===== config.mk =====
export PLATFORM = ihp-sg13g2
export DESIGN_NAME = hazard_unit_flat
export DESIGN_NICKNAME = d
export VERILOG_FILES = /design/src/rtl/hazard_unit_pkg.sv /design/src/rtl/hazard_unit_if.sv /design/src/rtl/hazard_unit_fwd_sel.sv /design/src/rtl/hazard_unit.sv /design/src/flat_wrapper.sv
export SDC_FILE = /design/constraint.sdc
export NUM_CORES = 1
export LEC_CHECK = 0
export ABC_AREA = 1
export BUFFER_PORTS_ARGS = -buffer_cell sg13g2_buf_4
export CAP_MARGIN = 20
export CORE_ASPECT_RATIO = 0.75
export CORE_UTILIZATION = 40
export CTS_CLUSTER_DIAMETER = 50
export CTS_CLUSTER_SIZE = 8
export DETAILED_ROUTE_END_ITERATION = 7
export PLACE_DENSITY = 0.68
export RECOVER_POWER = 100
export SLEW_MARGIN = 20
export SYNTH_ARGS = -nofsm -noshare
export SYNTH_HDL_FRONTEND = slang
export SYNTH_SLANG_ARGS = --single-unit

===== constraint.sdc =====
create_clock -name clk -period 2.97 [get_ports clk]
set_clock_uncertainty 0.2 [all_clocks]
set_input_delay 0.4455 -clock clk [delete_from_list [all_inputs] [get_ports clk]]
set_output_delay 0.4455 -clock clk [all_outputs]
set_load 0.02 [all_outputs]

===== src/rtl/hazard_unit_pkg.sv =====
// hazard_unit_pkg: shared encodings for the P5 hazard unit.
//   T_USE_NONE        - rs/rt T_use tag meaning "operand not read"
//   fwd_sel_e         - forwarding-mux select codes (GRF/E/M/W)
//   TNEW_*            - decoder T_new tags for the main instruction classes
//   tnew_dec()        - saturating one-stage advance of a T_new counter
package hazard_unit_pkg;

  localparam int unsigned TAG_W = 2;

  localparam logic [TAG_W-1:0] T_USE_NONE = 2'd3;

  localparam logic [TAG_W-1:0] TNEW_LW  = 2'd3;
  localparam logic [TAG_W-1:0] TNEW_ALU = 2'd2;
  localparam logic [TAG_W-1:0] TNEW_JAL = 2'd1;

  typedef enum logic [TAG_W-1:0] {
    FWD_NONE = 2'd0,
    FWD_E    = 2'd1,
    FWD_M    = 2'd2,
    FWD_W    = 2'd3
  } fwd_sel_e;

  // Advance a T_new tag by one pipeline stage, clamping at zero.
  function automatic logic [TAG_W-1:0] tnew_dec(input logic [TAG_W-1:0] t);
    return (t == '0) ? '0 : TAG_W'(t - TAG_W'(1));
  endfunction

endpackage


===== src/rtl/hazard_unit_if.sv =====
// hazard_unit_if: D-stage timing tags in, stall/forward selects out.
//   d_rs, d_rt, d_a3, d_reg_write      - D-stage register fields
//   d_rs_tuse, d_rt_tuse, d_tnew       - decoder timing tags
//   stall                              - freeze PC/F-D, bubble into D/E
//   fwd_d_rs/rt, fwd_e_rs/rt, fwd_m_rt - forwarding-mux selects
//   stall_cnt                          - saturating stall-cycle counter
// master = decoder/datapath side, slave = hazard unit.
interface hazard_unit_if #(
  parameter int unsigned REG_AW = 5,
  parameter int unsigned CNT_W  = 32
);
  logic [REG_AW-1:0] d_rs;
  logic [REG_AW-1:0] d_rt;
  logic [REG_AW-1:0] d_a3;
  logic              d_reg_write;
  logic [1:0]        d_rs_tuse;
  logic [1:0]        d_rt_tuse;
  logic [1:0]        d_tnew;

  logic              stall;
  logic [1:0]        fwd_d_rs;
  logic [1:0]        fwd_d_rt;
  logic [1:0]        fwd_e_rs;
  logic [1:0]        fwd_e_rt;
  logic [1:0]        fwd_m_rt;
  logic [CNT_W-1:0]  stall_cnt;

  modport master (
    output d_rs, d_rt, d_a3, d_reg_write, d_rs_tuse, d_rt_tuse, d_tnew,
    input  stall, fwd_d_rs, fwd_d_rt, fwd_e_rs, fwd_e_rt, fwd_m_rt, stall_cnt
  );

  modport slave (
    input  d_rs, d_rt, d_a3, d_reg_write, d_rs_tuse, d_rt_tuse, d_tnew,
    output stall, fwd_d_rs, fwd_d_rt, fwd_e_rs, fwd_e_rt, fwd_m_rt, stall_cnt
  );
endinterface


===== src/rtl/hazard_unit_fwd_sel.sv =====
// hazard_unit_fwd_sel: priority match of one consumer register against up
// to three producer stages, youngest (slot 0) first.
//   i_addr            - consumer register address
//   i_a3_N, i_tnew_N  - producer destination and remaining T_new, slot N
//   o_sel_c           - CODE_N of the youngest matching slot if its result
//                       is ready, else FWD_NONE (combinational)
// Unused slots are tied to a3 = 0, which never matches.
module hazard_unit_fwd_sel
  import hazard_unit_pkg::*;
#(
  parameter int unsigned REG_AW = 5,
  parameter fwd_sel_e    CODE_0 = FWD_E,
  parameter fwd_sel_e    CODE_1 = FWD_M,
  parameter fwd_sel_e    CODE_2 = FWD_W
) (
  input  logic [REG_AW-1:0] i_addr,
  input  logic [REG_AW-1:0] i_a3_0,
  input  logic [1:0]        i_tnew_0,
  input  logic [REG_AW-1:0] i_a3_1,
  input  logic [1:0]        i_tnew_1,
  input  logic [REG_AW-1:0] i_a3_2,
  input  logic [1:0]        i_tnew_2,
  output fwd_sel_e          o_sel_c
);

  logic w_hit_0;
  logic w_hit_1;
  logic w_hit_2;

  assign w_hit_0 = (i_a3_0 != '0) && (i_a3_0 == i_addr);
  assign w_hit_1 = (i_a3_1 != '0) && (i_a3_1 == i_addr);
  assign w_hit_2 = (i_a3_2 != '0) && (i_a3_2 == i_addr);

  // A younger match that is not ready yet masks older matches: their value
  // is stale, so the consumer keeps its default path.
  always_comb begin
    o_sel_c = FWD_NONE;
    if (w_hit_0) begin
      if (i_tnew_0 == 2'd0) o_sel_c = CODE_0;
    end else if (w_hit_1) begin
      if (i_tnew_1 == 2'd0) o_sel_c = CODE_1;
    end else if (w_hit_2) begin
      if (i_tnew_2 == 2'd0) o_sel_c = CODE_2;
    end
  end

endmodule


===== src/rtl/hazard_unit.sv =====
// hazard_unit: T_use/T_new hazard resolution for the 5-stage P5 pipeline.
//   clk    - pipeline clock
//   reset  - synchronous, active-low; clears scoreboard and stall counter
//   bus    - hazard_unit_if.slave: D-stage tags in, stall/forwards/count out
// Keeps an E/M/W scoreboard (dest, remaining T_new, sources), raises the
// D-stage stall, drives every forwarding select and counts stall cycles.
module hazard_unit
  import hazard_unit_pkg::*;
#(
  parameter int unsigned REG_AW = 5,
  parameter int unsigned CNT_W  = 32
) (
  input  logic          clk,
  input  logic          reset,
  hazard_unit_if.slave  bus
);

  // Scoreboard
  logic [REG_AW-1:0] r_a3_e;
  logic [1:0]        r_tnew_e;
  logic [REG_AW-1:0] r_rs_e;
  logic [REG_AW-1:0] r_rt_e;
  logic [REG_AW-1:0] r_a3_m;
  logic [1:0]        r_tnew_m;
  logic [REG_AW-1:0] r_rt_m;
  logic [REG_AW-1:0] r_a3_w;
  logic [1:0]        r_tnew_w;
  logic [CNT_W-1:0]  r_stall_cnt;

  logic [REG_AW-1:0] w_eff_a3;
  logic              w_rs_haz;
  logic              w_rt_haz;
  logic              w_stall;

  fwd_sel_e w_fwd_d_rs;
  fwd_sel_e w_fwd_d_rt;
  fwd_sel_e w_fwd_e_rs;
  fwd_sel_e w_fwd_e_rt;
  fwd_sel_e w_fwd_m_rt;

  // Non-writing instructions are tracked as writing $0, which never matches.
  assign w_eff_a3 = bus.d_reg_write ? bus.d_a3 : '0;

  // Stall when a producer in E or M will not have its result by the time
  // the D-stage source is needed. W is always ready.
  assign w_rs_haz = (bus.d_rs != '0) && (bus.d_rs_tuse != T_USE_NONE) &&
                    (((r_a3_e == bus.d_rs) && (r_tnew_e > bus.d_rs_tuse)) ||
                     ((r_a3_m == bus.d_rs) && (r_tnew_m > bus.d_rs_tuse)));

  assign w_rt_haz = (bus.d_rt != '0) && (bus.d_rt_tuse != T_USE_NONE) &&
                    (((r_a3_e == bus.d_rt) && (r_tnew_e > bus.d_rt_tuse)) ||
                     ((r_a3_m == bus.d_rt) && (r_tnew_m > bus.d_rt_tuse)));

  assign w_stall = w_rs_haz || w_rt_haz;

  // Pipeline scoreboard: D->E (or bubble on stall), E->M, M->W.
  always_ff @(posedge clk) begin
    if (!reset) begin
      r_a3_e   <= '0;
      r_tnew_e <= '0;
      r_rs_e   <= '0;
      r_rt_e   <= '0;
      r_a3_m   <= '0;
      r_tnew_m <= '0;
      r_rt_m   <= '0;
      r_a3_w   <= '0;
      r_tnew_w <= '0;
    end else begin
      if (w_stall) begin
        r_a3_e   <= '0;
        r_tnew_e <= '0;
        r_rs_e   <= '0;
        r_rt_e   <= '0;
      end else begin
        r_a3_e   <= w_eff_a3;
        r_tnew_e <= tnew_dec(bus.d_tnew);
        r_rs_e   <= bus.d_rs;
        r_rt_e   <= bus.d_rt;
      end
      r_a3_m   <= r_a3_e;
      r_tnew_m <= tnew_dec(r_tnew_e);
      r_rt_m   <= r_rt_e;
      r_a3_w   <= r_a3_m;
      r_tnew_w <= tnew_dec(r_tnew_m);
    end
  end

  // Saturating stall-cycle counter.
  always_ff @(posedge clk) begin
    if (!reset) begin
      r_stall_cnt <= '0;
    end else if (w_stall && (r_stall_cnt != '1)) begin
      r_stall_cnt <= r_stall_cnt + CNT_W'(1);
    end
  end

  // D-stage consumers: E > M > W.
  hazard_unit_fwd_sel #(
    .REG_AW (REG_AW), .CODE_0 (FWD_E), .CODE_1 (FWD_M), .CODE_2 (FWD_W)
  ) u_fwd_d_rs (
    .i_addr   (bus.d_rs),
    .i_a3_0   (r_a3_e), .i_tnew_0 (r_tnew_e),
    .i_a3_1   (r_a3_m), .i_tnew_1 (r_tnew_m),
    .i_a3_2   (r_a3_w), .i_tnew_2 (r_tnew_w),
    .o_sel_c  (w_fwd_d_rs)
  );

  hazard_unit_fwd_sel #(
    .REG_AW (REG_AW), .CODE_0 (FWD_E), .CODE_1 (FWD_M), .CODE_2 (FWD_W)
  ) u_fwd_d_rt (
    .i_addr   (bus.d_rt),
    .i_a3_0   (r_a3_e), .i_tnew_0 (r_tnew_e),
    .i_a3_1   (r_a3_m), .i_tnew_1 (r_tnew_m),
    .i_a3_2   (r_a3_w), .i_tnew_2 (r_tnew_w),
    .o_sel_c  (w_fwd_d_rt)
  );

  // E-stage consumers: M > W.
  hazard_unit_fwd_sel #(
    .REG_AW (REG_AW), .CODE_0 (FWD_M), .CODE_1 (FWD_W), .CODE_2 (FWD_NONE)
  ) u_fwd_e_rs (
    .i_addr   (r_rs_e),
    .i_a3_0   (r_a3_m), .i_tnew_0 (r_tnew_m),
    .i_a3_1   (r_a3_w), .i_tnew_1 (r_tnew_w),
    .i_a3_2   ('0),     .i_tnew_2 (2'd0),
    .o_sel_c  (w_fwd_e_rs)
  );

  hazard_unit_fwd_sel #(
    .REG_AW (REG_AW), .CODE_0 (FWD_M), .CODE_1 (FWD_W), .CODE_2 (FWD_NONE)
  ) u_fwd_e_rt (
    .i_addr   (r_rt_e),
    .i_a3_0   (r_a3_m), .i_tnew_0 (r_tnew_m),
    .i_a3_1   (r_a3_w), .i_tnew_1 (r_tnew_w),
    .i_a3_2   ('0),     .i_tnew_2 (2'd0),
    .o_sel_c  (w_fwd_e_rt)
  );

  // M-stage consumer (store data): W only.
  hazard_unit_fwd_sel #(
    .REG_AW (REG_AW), .CODE_0 (FWD_W), .CODE_1 (FWD_NONE), .CODE_2 (FWD_NONE)
  ) u_fwd_m_rt (
    .i_addr   (r_rt_m),
    .i_a3_0   (r_a3_w), .i_tnew_0 (r_tnew_w),
    .i_a3_1   ('0),     .i_tnew_1 (2'd0),
    .i_a3_2   ('0),     .i_tnew_2 (2'd0),
    .o_sel_c  (w_fwd_m_rt)
  );

  assign bus.stall     = w_stall;
  assign bus.fwd_d_rs  = w_fwd_d_rs;
  assign bus.fwd_d_rt  = w_fwd_d_rt;
  assign bus.fwd_e_rs  = w_fwd_e_rs;
  assign bus.fwd_e_rt  = w_fwd_e_rt;
  assign bus.fwd_m_rt  = w_fwd_m_rt;
  assign bus.stall_cnt = r_stall_cnt;

endmodule


===== src/flat_wrapper.sv =====
// flat-port wrapper written by rule: the top's interface ports become plain ports
module hazard_unit_flat import hazard_unit_pkg::*;
#(
  parameter int unsigned REG_AW = 5,
  parameter int unsigned CNT_W  = 32
)
  (clk, reset, bus_d_rs, bus_d_rt, bus_d_a3, bus_d_reg_write, bus_d_rs_tuse, bus_d_rt_tuse, bus_d_tnew, bus_stall, bus_fwd_d_rs, bus_fwd_d_rt, bus_fwd_e_rs, bus_fwd_e_rt, bus_fwd_m_rt, bus_stall_cnt);
  hazard_unit_if #(.REG_AW(REG_AW), .CNT_W(CNT_W)) bus_i ();
  input  logic clk;
  input  logic reset;
  input wire logic [$bits(bus_i.d_rs)-1:0] bus_d_rs;
  input wire logic [$bits(bus_i.d_rt)-1:0] bus_d_rt;
  input wire logic [$bits(bus_i.d_a3)-1:0] bus_d_a3;
  input wire logic [$bits(bus_i.d_reg_write)-1:0] bus_d_reg_write;
  input wire logic [$bits(bus_i.d_rs_tuse)-1:0] bus_d_rs_tuse;
  input wire logic [$bits(bus_i.d_rt_tuse)-1:0] bus_d_rt_tuse;
  input wire logic [$bits(bus_i.d_tnew)-1:0] bus_d_tnew;
  output wire logic [$bits(bus_i.stall)-1:0] bus_stall;
  output wire logic [$bits(bus_i.fwd_d_rs)-1:0] bus_fwd_d_rs;
  output wire logic [$bits(bus_i.fwd_d_rt)-1:0] bus_fwd_d_rt;
  output wire logic [$bits(bus_i.fwd_e_rs)-1:0] bus_fwd_e_rs;
  output wire logic [$bits(bus_i.fwd_e_rt)-1:0] bus_fwd_e_rt;
  output wire logic [$bits(bus_i.fwd_m_rt)-1:0] bus_fwd_m_rt;
  output wire logic [$bits(bus_i.stall_cnt)-1:0] bus_stall_cnt;
  assign bus_i.d_rs = bus_d_rs;
  assign bus_i.d_rt = bus_d_rt;
  assign bus_i.d_a3 = bus_d_a3;
  assign bus_i.d_reg_write = bus_d_reg_write;
  assign bus_i.d_rs_tuse = bus_d_rs_tuse;
  assign bus_i.d_rt_tuse = bus_d_rt_tuse;
  assign bus_i.d_tnew = bus_d_tnew;
  assign bus_stall = bus_i.stall;
  assign bus_fwd_d_rs = bus_i.fwd_d_rs;
  assign bus_fwd_d_rt = bus_i.fwd_d_rt;
  assign bus_fwd_e_rs = bus_i.fwd_e_rs;
  assign bus_fwd_e_rt = bus_i.fwd_e_rt;
  assign bus_fwd_m_rt = bus_i.fwd_m_rt;
  assign bus_stall_cnt = bus_i.stall_cnt;
  hazard_unit #(.REG_AW(REG_AW), .CNT_W(CNT_W)) u_core (.clk(clk), .reset(reset), .bus(bus_i));
endmodule

==> metrics.cfg, run 1 <==
[drt]
drt.antenna.violating_nets=0
detail_route.wirelength_um=14400
firstDrtPassIters=4
num_vias=3462
avgRoutedWirePerCell_um=21.5
vias_per_cell=5.17
drc_errors=0
drt_first_iter_violations=233

[synthesis]
syn_inst=510
yosysSeqAreaShare=0.445
ys_types=30
post_synth_instance_area_sq_mm=0.00748
synth-compound-area-share=0.0606
ys_ff_latch=68
post_synth_mux_area_share=0
synth_xor_area_frac=0.134
synth_ff_type=sg13g2_dfrbpq_1
share_of_synthesized_cell_area_in_and_or_nand_and_nor_gates=0.274
postSynthAreaPerCell_sq_um=14.7
main_combinational_cell_family_by_area_after_synthesis=simple AND/OR/NAND/NOR gates
synth_warnings=1

[clocking]
cts_hold_buffers=0
clkSinkCount=68
cts.reportedPaths.clkPinSlew_ns=0.03
tritoncts=done
max-clock-path-buffers=2
cts-buffers-inserted=17
htreeDepth=4
clk-insertion-delay-late_ns=0.29
clockRootBuffer=sg13g2_buf_8

[worst_setup_path]
cp_cell_sequence=nand2_2, nor3_2, nand4_1, buf_2, nor3_2, nand4_1, nor3_2, nand4_1, nor3_2, nand4_1, nand2_1, buf_1, nand2_2, a21oi_2
startpoint_type=register
timing.critical_path.buf_inv=2
cp_slowest_cell=sg13g2_buf_1
setup.worst_path.class=reg2reg
startpoint=u_core.bus.stall_cnt[1]
reg2reg_from=u_core.bus.stall_cnt[1]
cp_max_fo=8
critical_path_arrival_ns=2.61
crit_family=simple AND/OR/NAND/NOR gates
critical_path_required_ns=2.93
setup.worst_path.end_class=register
cpPeakStageDelay_ns=0.26

[timing]
fanout_violations=1
slew_violations=0
setup_repair_after_global_routing_missed_its_margin=false
max_clock_freq_mhz=378
totalNegativeSetupSlack_ns=0
timing.slew.headroom=0.817
final_min_period_over_clock_period=0.890
finalHoldViolations=0
final_setup_violation_count=0
tightestPinTransition_ns=0.458
period_minus_slack_ns=2.64

[final_layout]
post-route-util=0.523
final-seq-area_sq_mm=0.00333
layout.cells.most_common=sg13g2_nand2_1
area_used_by_multi_input_combinational_logic_sq_mm=0.00350
fillers=1032
antenna_cells_inserted=0
final_nets=684
final_layout_size_suffix_gt1_frac=0.113
area.growth.synth_to_final_pct=24.7
layout.cells.most_common_list=sg13g2_nand2_1 (77), sg13g2_inv_1 (75), sg13g2_buf_1 (70)

[floorplan]
num_rows=30
die_ar_sq_mm=0.0296
tap_cells=0
die_height_um=153
die-width_um=193
core_area_sq_mm=0.0179
boundaryPins=67
effective_utilization_at_floorplan=0.419

[grt]
grt_antenna_before_repair=0
grt_start_max_net_pins=17
first_pass_grt_wire_length_um=23900
global_route.overflow_total=0
number_of_global_route_vias_before_repair=3664
grt_util_all_layers=0.0697

[job]
timing.max_cap.violations=0

[placement]
place_hpwl_um=11500
finalWeightedCongestion=0.502
portBuffers=66

[outcome]
outcome=complete, but fails checks
violations=max-fanout violations

[power]
power.leakage_nw=580
post-layout-total-power_mw=2.54
peak_supply_drop_mv=4.21
power.density_mw_per_mm2=272

[min_path]
kind_of_path_behind_the_tightest_hold_check=reg2reg
hold_path_startpoint=u_core.r_tnew_e[0]

==> power by group <==
part           total, mW  switching, mW  internal, mW
clock               1.15          0.330         0.816
sequential          1.27         0.0135          1.26
combinational      0.115         0.0654        0.0499
total               2.54          0.409          2.13
==> registers in the layout (all words and copies together), names as in the netlist <==
register	count
u_core.r_a3_e	5
u_core.bus.stall_cnt	32
u_core.r_tnew_w	2
u_core.r_rs_e	5
u_core.r_a3_m	5
u_core.r_a3_w	5
u_core.r_rt_m	5
u_core.r_rt_e	5
u_core.r_tnew_e	2
u_core.r_tnew_m	2
==> Yosys cell counts, types with 10 or more instances <==
library cell / count / area [sq um]
sg13g2_nand3_1: 39 / 354
sg13g2_nor3_1: 13 / 118
sg13g2_nand2_2: 20 / 218
sg13g2_nor2b_1: 19 / 172
sg13g2_a21oi_1: 12 / 109
sg13g2_nand2_1: 76 / 552
sg13g2_xor2_1: 37 / 537
sg13g2_nor2_1: 40 / 290
sg13g2_buf_1: 23 / 167
sg13g2_dfrbpq_1: 68 / 3330
sg13g2_a21oi_2: 10 / 145
sg13g2_xnor2_1: 32 / 464
sg13g2_inv_1: 63 / 343
==> what timing repair did <==
item,in CTS,in global routing
endpoints found under the setup margin,0,21
gates resized for setup,0,1
setup buffers,0,6
==> path summary, 6_finish.rpt <==
kind	to	slack, ns	cells after the start
worst max-delay path	u_core.bus.stall_cnt[1]	0.33	14
worst min-delay path	u_core.r_tnew_m[0]	0.08	1
worst max register to register	u_core.bus.stall_cnt[1]	0.33	14
worst min register to register	u_core.r_tnew_m[0]	0.08	1
==> area by class of cell <==
type,count,area share
inverters,64,0.0375
flip-flops and latches,68,0.357
repair buffers,94,0.0906
multi-input cells,347,0.375
clock buffers,17,0.0803
tie cells,68,0.0529
clock inverters,12,0.00700
==> stage by stage <==
| step | instance area, sq um | hold slack [ns] | cells | setup slack [ns] |
|---|---|---|---|---|
| after floorplan | 7970 | 0.0520 | 577 | 0.599 |
| after CTS | 9620 | 0.0820 | 664 | 0.211 |
| after global routing | 9330 | 0.0754 | 670 | 0.0105 |
| after detailed placement | 8800 | 0.0779 | 635 | 0.280 |
| final | 9330 | 0.0825 | 670 | 0.327 |
| after global placement | 8800 | 0.0686 | 635 | 0.440 |
==> cell families after synthesis <==
logic type | count (synthesis)
other cells | 1
simple gates | 237
xor+xnor | 69
compound gates | 41
flops | 68
buf+inv | 94
==> per-layer routing <==
layer	wire [um]	global-route usage	vias up
Metal1	-	-	1898
Metal2	7770	0.172	1514
Metal3	6330	0.111	50
Metal4	324	0.00253	0
Metal5	0	0	-
==> worst register-to-register path, delay by kind of cell, from the launching register on <==
kind | cells | stage delay [ns]
AOI/OAI and AO/OA | 1 | 0.07
DFF | 1 | 0.23
buffers and inverters | 2 | 0.38
and+or+nand+nor | 11 | 1.63
Power figures use the tool's default switching activity.
==> inputs of run 2 (changes only) <==
ABC_AREA = not set   (was 1)
==> run 2 against run 1 <==
  * Highest routed layer unchanged
  * The flow still finishes with violations (max-fanout violations)
  * First-iteration DRC count shrank 33%
  * Final area shrank 3.5%
  * Largest power group unchanged
  * Critical path depth down 6
  * Synthesized cell count fell by 12%
==> metrics.cfg, run 2 <==
[outcome]
outcome=complete, but fails checks
violations=max-fanout violations

[worst_setup_path]
cpPeakStageDelay_ns=0.30
startpoint_type=register
setup.worst_path.end_class=output pin
critical_path_required_ns=2.32
setup.worst_path.class=reg2out
worst_path_most_repeated_cell=sg13g2_buf_1
r2r_setup_slack_ns=0.83
timing.critical_path.buf_inv=3
reg2reg_from=u_core.r_a3_m[2]
timing.critical_path.to=bus_stall
path_depth=8
cp_cell_sequence=xnor2_1, nand3_1, or4_1, a21oi_1, nor2_1, inv_1, buf_1, buf_1
crit_family=simple AND/OR/NAND/NOR gates
startpoint=u_core.r_a3_m[2]
reg2regPathDepth=9
critical_path_arrival_ns=1.88
cp_slowest_cell=sg13g2_dfrbpq_1
reg2reg_to=u_core.r_rt_e[2]
cp_max_fo=8

[clocking]
post_cts.resized_instances=0
htreeDepth=4
tritoncts=done
cts-buffers-inserted=17
clkSinkCount=68
max-clock-path-buffers=2
cts_post_setup_buffers_inserted=0
cts_hold_buffers=0
clockRootBuffer=sg13g2_buf_8
clk-insertion-delay-late_ns=0.29
cts.reportedPaths.clkPinSlew_ns=0.03

[synthesis]
post_synth_instance_area_sq_mm=0.00753
synth_warnings=1
yosysSeqAreaShare=0.443
synth_top_cell_area_share=0.443
synth_ff_type=sg13g2_dfrbpq_1
syn_inst=448
postSynthAreaPerCell_sq_um=16.8
synth_top_area_cell=sg13g2_dfrbpq_1
ys_types=35
yosys-top-cells-area=sg13g2_dfrbpq_1 (44%), sg13g2_xor2_1 (7.7%), sg13g2_xnor2_1 (5.0%), sg13g2_buf_8 (4.4%), sg13g2_nor2_1 (4.2%)
yosys-top-cells-count=sg13g2_dfrbpq_1 (68), sg13g2_nor2_1 (44), sg13g2_xor2_1 (40)
ys_ff_latch=68
synthMostInstantiatedCell=sg13g2_dfrbpq_1

[grt]
number_of_global_route_vias_before_repair=3516
grt_antenna_before_repair=0
grt_util_all_layers=0.0656
grt_start_max_net_pins=17
first_pass_grt_wire_length_um=22500
global_route.overflow_total=0

[power]
power.density_mw_per_mm2=282
power.leakage_nw=639
peak_supply_drop_mv=3.43

[drt]
num_vias=3294
vias_per_cell=5.55
detail_route.wirelength_um=14000
metal2Wirelength_um=7290
wire_length_on_metal4_um=240
avgRoutedWirePerCell_um=23.6
drt_first_iter_violations=156
drt.antenna.violating_nets=0
drc_errors=0
firstDrtPassIters=4
metal3_wirelength_um=6480

[placement]
finalWeightedCongestion=0.480
portBuffers=66
dpl.cell_count=565
place_hpwl_um=11100

[floorplan]
die_ar_sq_mm=0.0297
tap_cells=0
effective_utilization_at_floorplan=0.407
core_area_sq_mm=0.0185
boundaryPins=67
die-width_um=193
num_rows=31
die_height_um=154

[final_layout]
post_layout_nonfiller_instances=594
antenna_cells_inserted=0
final_layout_size_suffix_gt1_frac=0.0707
largest_register_ff_count=32
fillers=1098
area.growth.synth_to_final_pct=19.7
final_nets=608
layout.cells.most_common_list=sg13g2_dfrbpq_1 (68), sg13g2_tiehi (68), sg13g2_buf_1 (63)

[timing]
fanout_violations=1
setup_repair_after_global_routing_missed_its_margin=false
finalHoldViolations=0
final_setup_violation_count=0
slew_violations=0
period_minus_slack_ns=2.52
max_clock_freq_mhz=396
timing.slew.headroom=0.818
fin_hold_ws_ns=0.0905
tightestPinTransition_ns=0.457
final_min_period_over_clock_period=0.850
totalNegativeSetupSlack_ns=0

[job]
timing.max_cap.violations=0

[min_path]
kind_of_path_behind_the_tightest_hold_check=in2reg
hold_path_startpoint=bus_d_tnew[0]

run 2: metrics by stage:
step / utilization / power [mW] / setup slack [ns] / cell area [sq um]
after global placement: 0.465 / 1.40 / 0.793 / 8610
after global routing: 0.487 / 2.61 / 0.323 / 9010
after floorplan: - / 1.36 / 1.09 / 8010
final: 0.487 / 2.54 / 0.446 / 9010
after detailed placement: 0.465 / 1.40 / 0.758 / 8610
after CTS: 0.509 / 2.56 / 0.598 / 9420
run 2: final cells by class:
cell class	count	area, sq um	area share
Clock buffer	17	749	0.0832
Clock inverter	12	65.3	0.00725
Inverter	27	147	0.0163
Multi-Input combinational cell	317	3450	0.383
Sequential cell	68	3330	0.370
Tie cell	68	494	0.0548
Timing Repair Buffer	85	777	0.0862
run 2: cell families after synthesis:
kind of cell    count (synthesis)  synth area share
buf+inv                        62            0.0868
mux                            14            0.0338
simple gates                  200             0.260
xor+xnor                       66             0.127
compound gates                 37            0.0484
flops                          68             0.443
other cells                     1          0.000964
run 2: where the power goes:
group | internal, mW | switching (mW)
Combinational | 0.0507 | 0.0615
Sequential | 1.26 | 0.0131
Clock | 0.816 | 0.336
Total | 2.13 | 0.411
run 2: worst min-delay path by stage:
stage	endpoint	slack, ns	depth (start not counted)
6_report	u_core.r_tnew_e[0]	0.09	2
5_1_grt	u_core.r_tnew_e[0]	0.08	2
4_1_cts	u_core.r_tnew_e[0]	0.08	2
3_5_place_dp	u_core.r_tnew_m[1]	0.09	1
3_3_place_gp	u_core.r_tnew_m[1]	0.08	1
2_1_floorplan	u_core.r_tnew_w[0]	0.08	1
run 2: worst reg2reg max path: stages, from the launching register on:
cell and delay, ns:
sg13g2_dfrbpq_1 0.30, sg13g2_xnor2_1 0.12, sg13g2_nand3_1 0.08, sg13g2_or4_1 0.11, sg13g2_a21oi_1 0.11, sg13g2_nor2_1 0.29
sg13g2_inv_1 0.22, sg13g2_nor2_1 0.28, sg13g2_buf_1 0.19, sg13g2_and2_1 0.13
run 2: metal layers:
| layer | vias up | track usage | part of all wire |
|---|---|---|---|
| Metal1 | 1769 | - | - |
| Metal3 | 52 | 0.111 | 0.46 |
| Metal4 | 0 | 0 | 0.017 |
| Metal2 | 1473 | 0.155 | 0.52 |
| Metal5 | - | 0 | 0 |
==> inputs of run 3 (changes only) <==
PLACE_DENSITY = 0.7   (was 0.68)
clock period = 2.2 ns   (was 2.97 ns; I/O delays follow)
==> run 3 against run 2 <==
  * Non-clock buffer count increased by 24
  * Via count increased by 1.2%
  * The flow still finishes with violations (max-fanout violations)
  * Power increased by 36%
  * Highest routed layer unchanged
  * Final area increased by 4.4%
  * Final cell count increased by 4.0%
  * Global-route usage increased by 0.24 points
==> metrics.cfg, run 3 (synthesis gave the netlist of run 2 again) <==
[grt]
grt_start_max_net_pins=17
global_route.overflow_total=0
grt_antenna_before_repair=0
number_of_global_route_vias_before_repair=3533
grt_util_all_layers=0.0680
first_pass_grt_wire_length_um=23200

[power]
p_seq_frac=0.498
post-layout-total-power_mw=3.45
power.clock.fraction=0.452
power.switching_fraction=0.162
combinationalPowerShare=0.050
power.leakage_nw=622
total_switching_power_uw=559
peak_supply_drop_mv=6.39
int_power_mw=2.89
power.density_mw_per_mm2=366

[worst_setup_path]
timing.critical_path.buf_inv=2
cp_cell_sequence=buf_1, xnor2_1, nand4_1, nor4_2, a21oi_1, a21oi_1, buf_4
critical_path_required_ns=1.67
cpPeakStageDelay_ns=0.24
cp_max_fo=4
setup.worst_path.class=reg2out
crit_family=simple AND/OR/NAND/NOR gates
critical_path_arrival_ns=1.55
startpoint_type=register
setup.worst_path.end_class=output pin
worst_path_most_repeated_cell=sg13g2_a21oi_1
cp_slowest_cell=sg13g2_dfrbpq_1

[timing]
max_clock_freq_mhz=481
tightestPinTransition_ns=0.326
final_min_period_over_clock_period=0.946
fin_hold_ws_ns=0.0150
slew_violations=0
setup_repair_after_global_routing_missed_its_margin=false
period_minus_slack_ns=2.08
fanout_violations=1
finalHoldViolations=0
timing.slew.headroom=0.870
final_setup_violation_count=0
worst_slack_ns=0.120
totalNegativeSetupSlack_ns=0

[clocking]
clockRootBuffer=sg13g2_buf_8
clkSinkCount=68
tritoncts=done
htreeDepth=4
max-clock-path-buffers=2
cts-buffers-inserted=17
cts.reportedPaths.clkPinSlew_ns=0.03
clk-insertion-delay-late_ns=0.29

[placement]
place_hpwl_um=11300
portBuffers=66
post-place-ws_ns=0.171
dpl.cell_count=573
placedInstanceArea_sq_mm=0.00867
finalWeightedCongestion=0.500

[final_layout]
post-route-util=0.508
largest_register_ff_count=32
post_layout_nonfiller_instances=618
layout.cells.most_common_list=sg13g2_buf_1 (69), sg13g2_tiehi (68), sg13g2_dfrbpq_1 (63)
post-route-cell-area_sq_mm=0.00941
fillers=1071
layout.cells.most_common=sg13g2_buf_1
antenna_cells_inserted=0
area.growth.synth_to_final_pct=25.0
final_nets=632
final_layout_size_suffix_gt1_frac=0.0971

[min_path]
kind_of_path_behind_the_tightest_hold_check=in2reg

[drt]
vias_per_cell=5.39
num_vias=3333
drc_errors=0
drt.antenna.violating_nets=0
drt_first_iter_violations=174
metal2Wirelength_um=7750
metal3_wirelength_um=6480
wire_length_on_metal4_um=144
firstDrtPassIters=4
avgRoutedWirePerCell_um=23.3
detail_route.wirelength_um=14400
highest-signal-layer=Metal4

[floorplan]
core_area_sq_mm=0.0185
effective_utilization_at_floorplan=0.407
die_ar_sq_mm=0.0297
num_rows=31
tap_cells=0
die_height_um=154
die-width_um=193
boundaryPins=67

[outcome]
outcome=complete, but fails checks
violations=max-fanout violations

[job]
timing.max_cap.violations=0

-- run 3: worst paths after layout --
check | start | endpoint | slack (ns) | depth (start not counted)
worst max-delay path | u_core.r_a3_w[2] | bus_fwd_d_rt[1] | 0.12 | 7
worst min-delay path | bus_d_rt[4] | u_core.r_rt_e[4] | 0.01 | 2
worst max register to register | u_core.r_a3_m[0] | u_core.r_tnew_e[0] | 0.24 | 9
worst min register to register | u_core.r_tnew_e[1] | u_core.r_tnew_m[1] | 0.10 | 1
-- run 3: repair_timing --
item                                    in CTS  in global routing
endpoints found under the setup margin       1                  9
pin swaps                                    0                  1
setup buffers                                0                  2
hold endpoints to repair                     8                  0
gates resized for setup                      1                  7
hold buffers                                14                  0
-- run 3: area by class of cell --
class | instances | area [sq um] | area share
multi-input cells | 317 | 3500 | 0.372
repair buffers | 109 | 1110 | 0.118
inverters | 27 | 152 | 0.0162
clock buffers | 17 | 749 | 0.0797
tie cells | 68 | 494 | 0.0525
flip-flops and latches | 68 | 3340 | 0.355
clock inverters | 12 | 65.3 | 0.00694
-- run 3: worst reg2reg max path, stage delays in order (launching register included) --
cell and delay [ns]:
sg13g2_dfrbpq_2 0.25, sg13g2_xnor2_1 0.12, sg13g2_nand3_1 0.13, sg13g2_or4_1 0.25, sg13g2_a21oi_2 0.11, sg13g2_nor2_2 0.12
sg13g2_buf_1 0.17, sg13g2_nand3_1 0.09, sg13g2_nor2_1 0.04, sg13g2_dlygate4sd3_1 0.36
-- run 3: power groups by stage --
stage	Combinational, mW	Clock, mW	Sequential [mW]
after global placement	0.154	0	1.73
after detailed placement	0.157	0	1.73
after floorplan	0.118	0	1.72
after CTS	0.171	1.58	1.71
final	0.172	1.56	1.72
after global routing	0.191	1.64	1.72
-- run 3: routing by layer --
layer | GRT usage | vias to the layer above
Metal5 | 0 | -
Metal4 | 0 | 0
Metal3 | 0.111 | 39
Metal2 | 0.166 | 1476
Metal1 | - | 1818
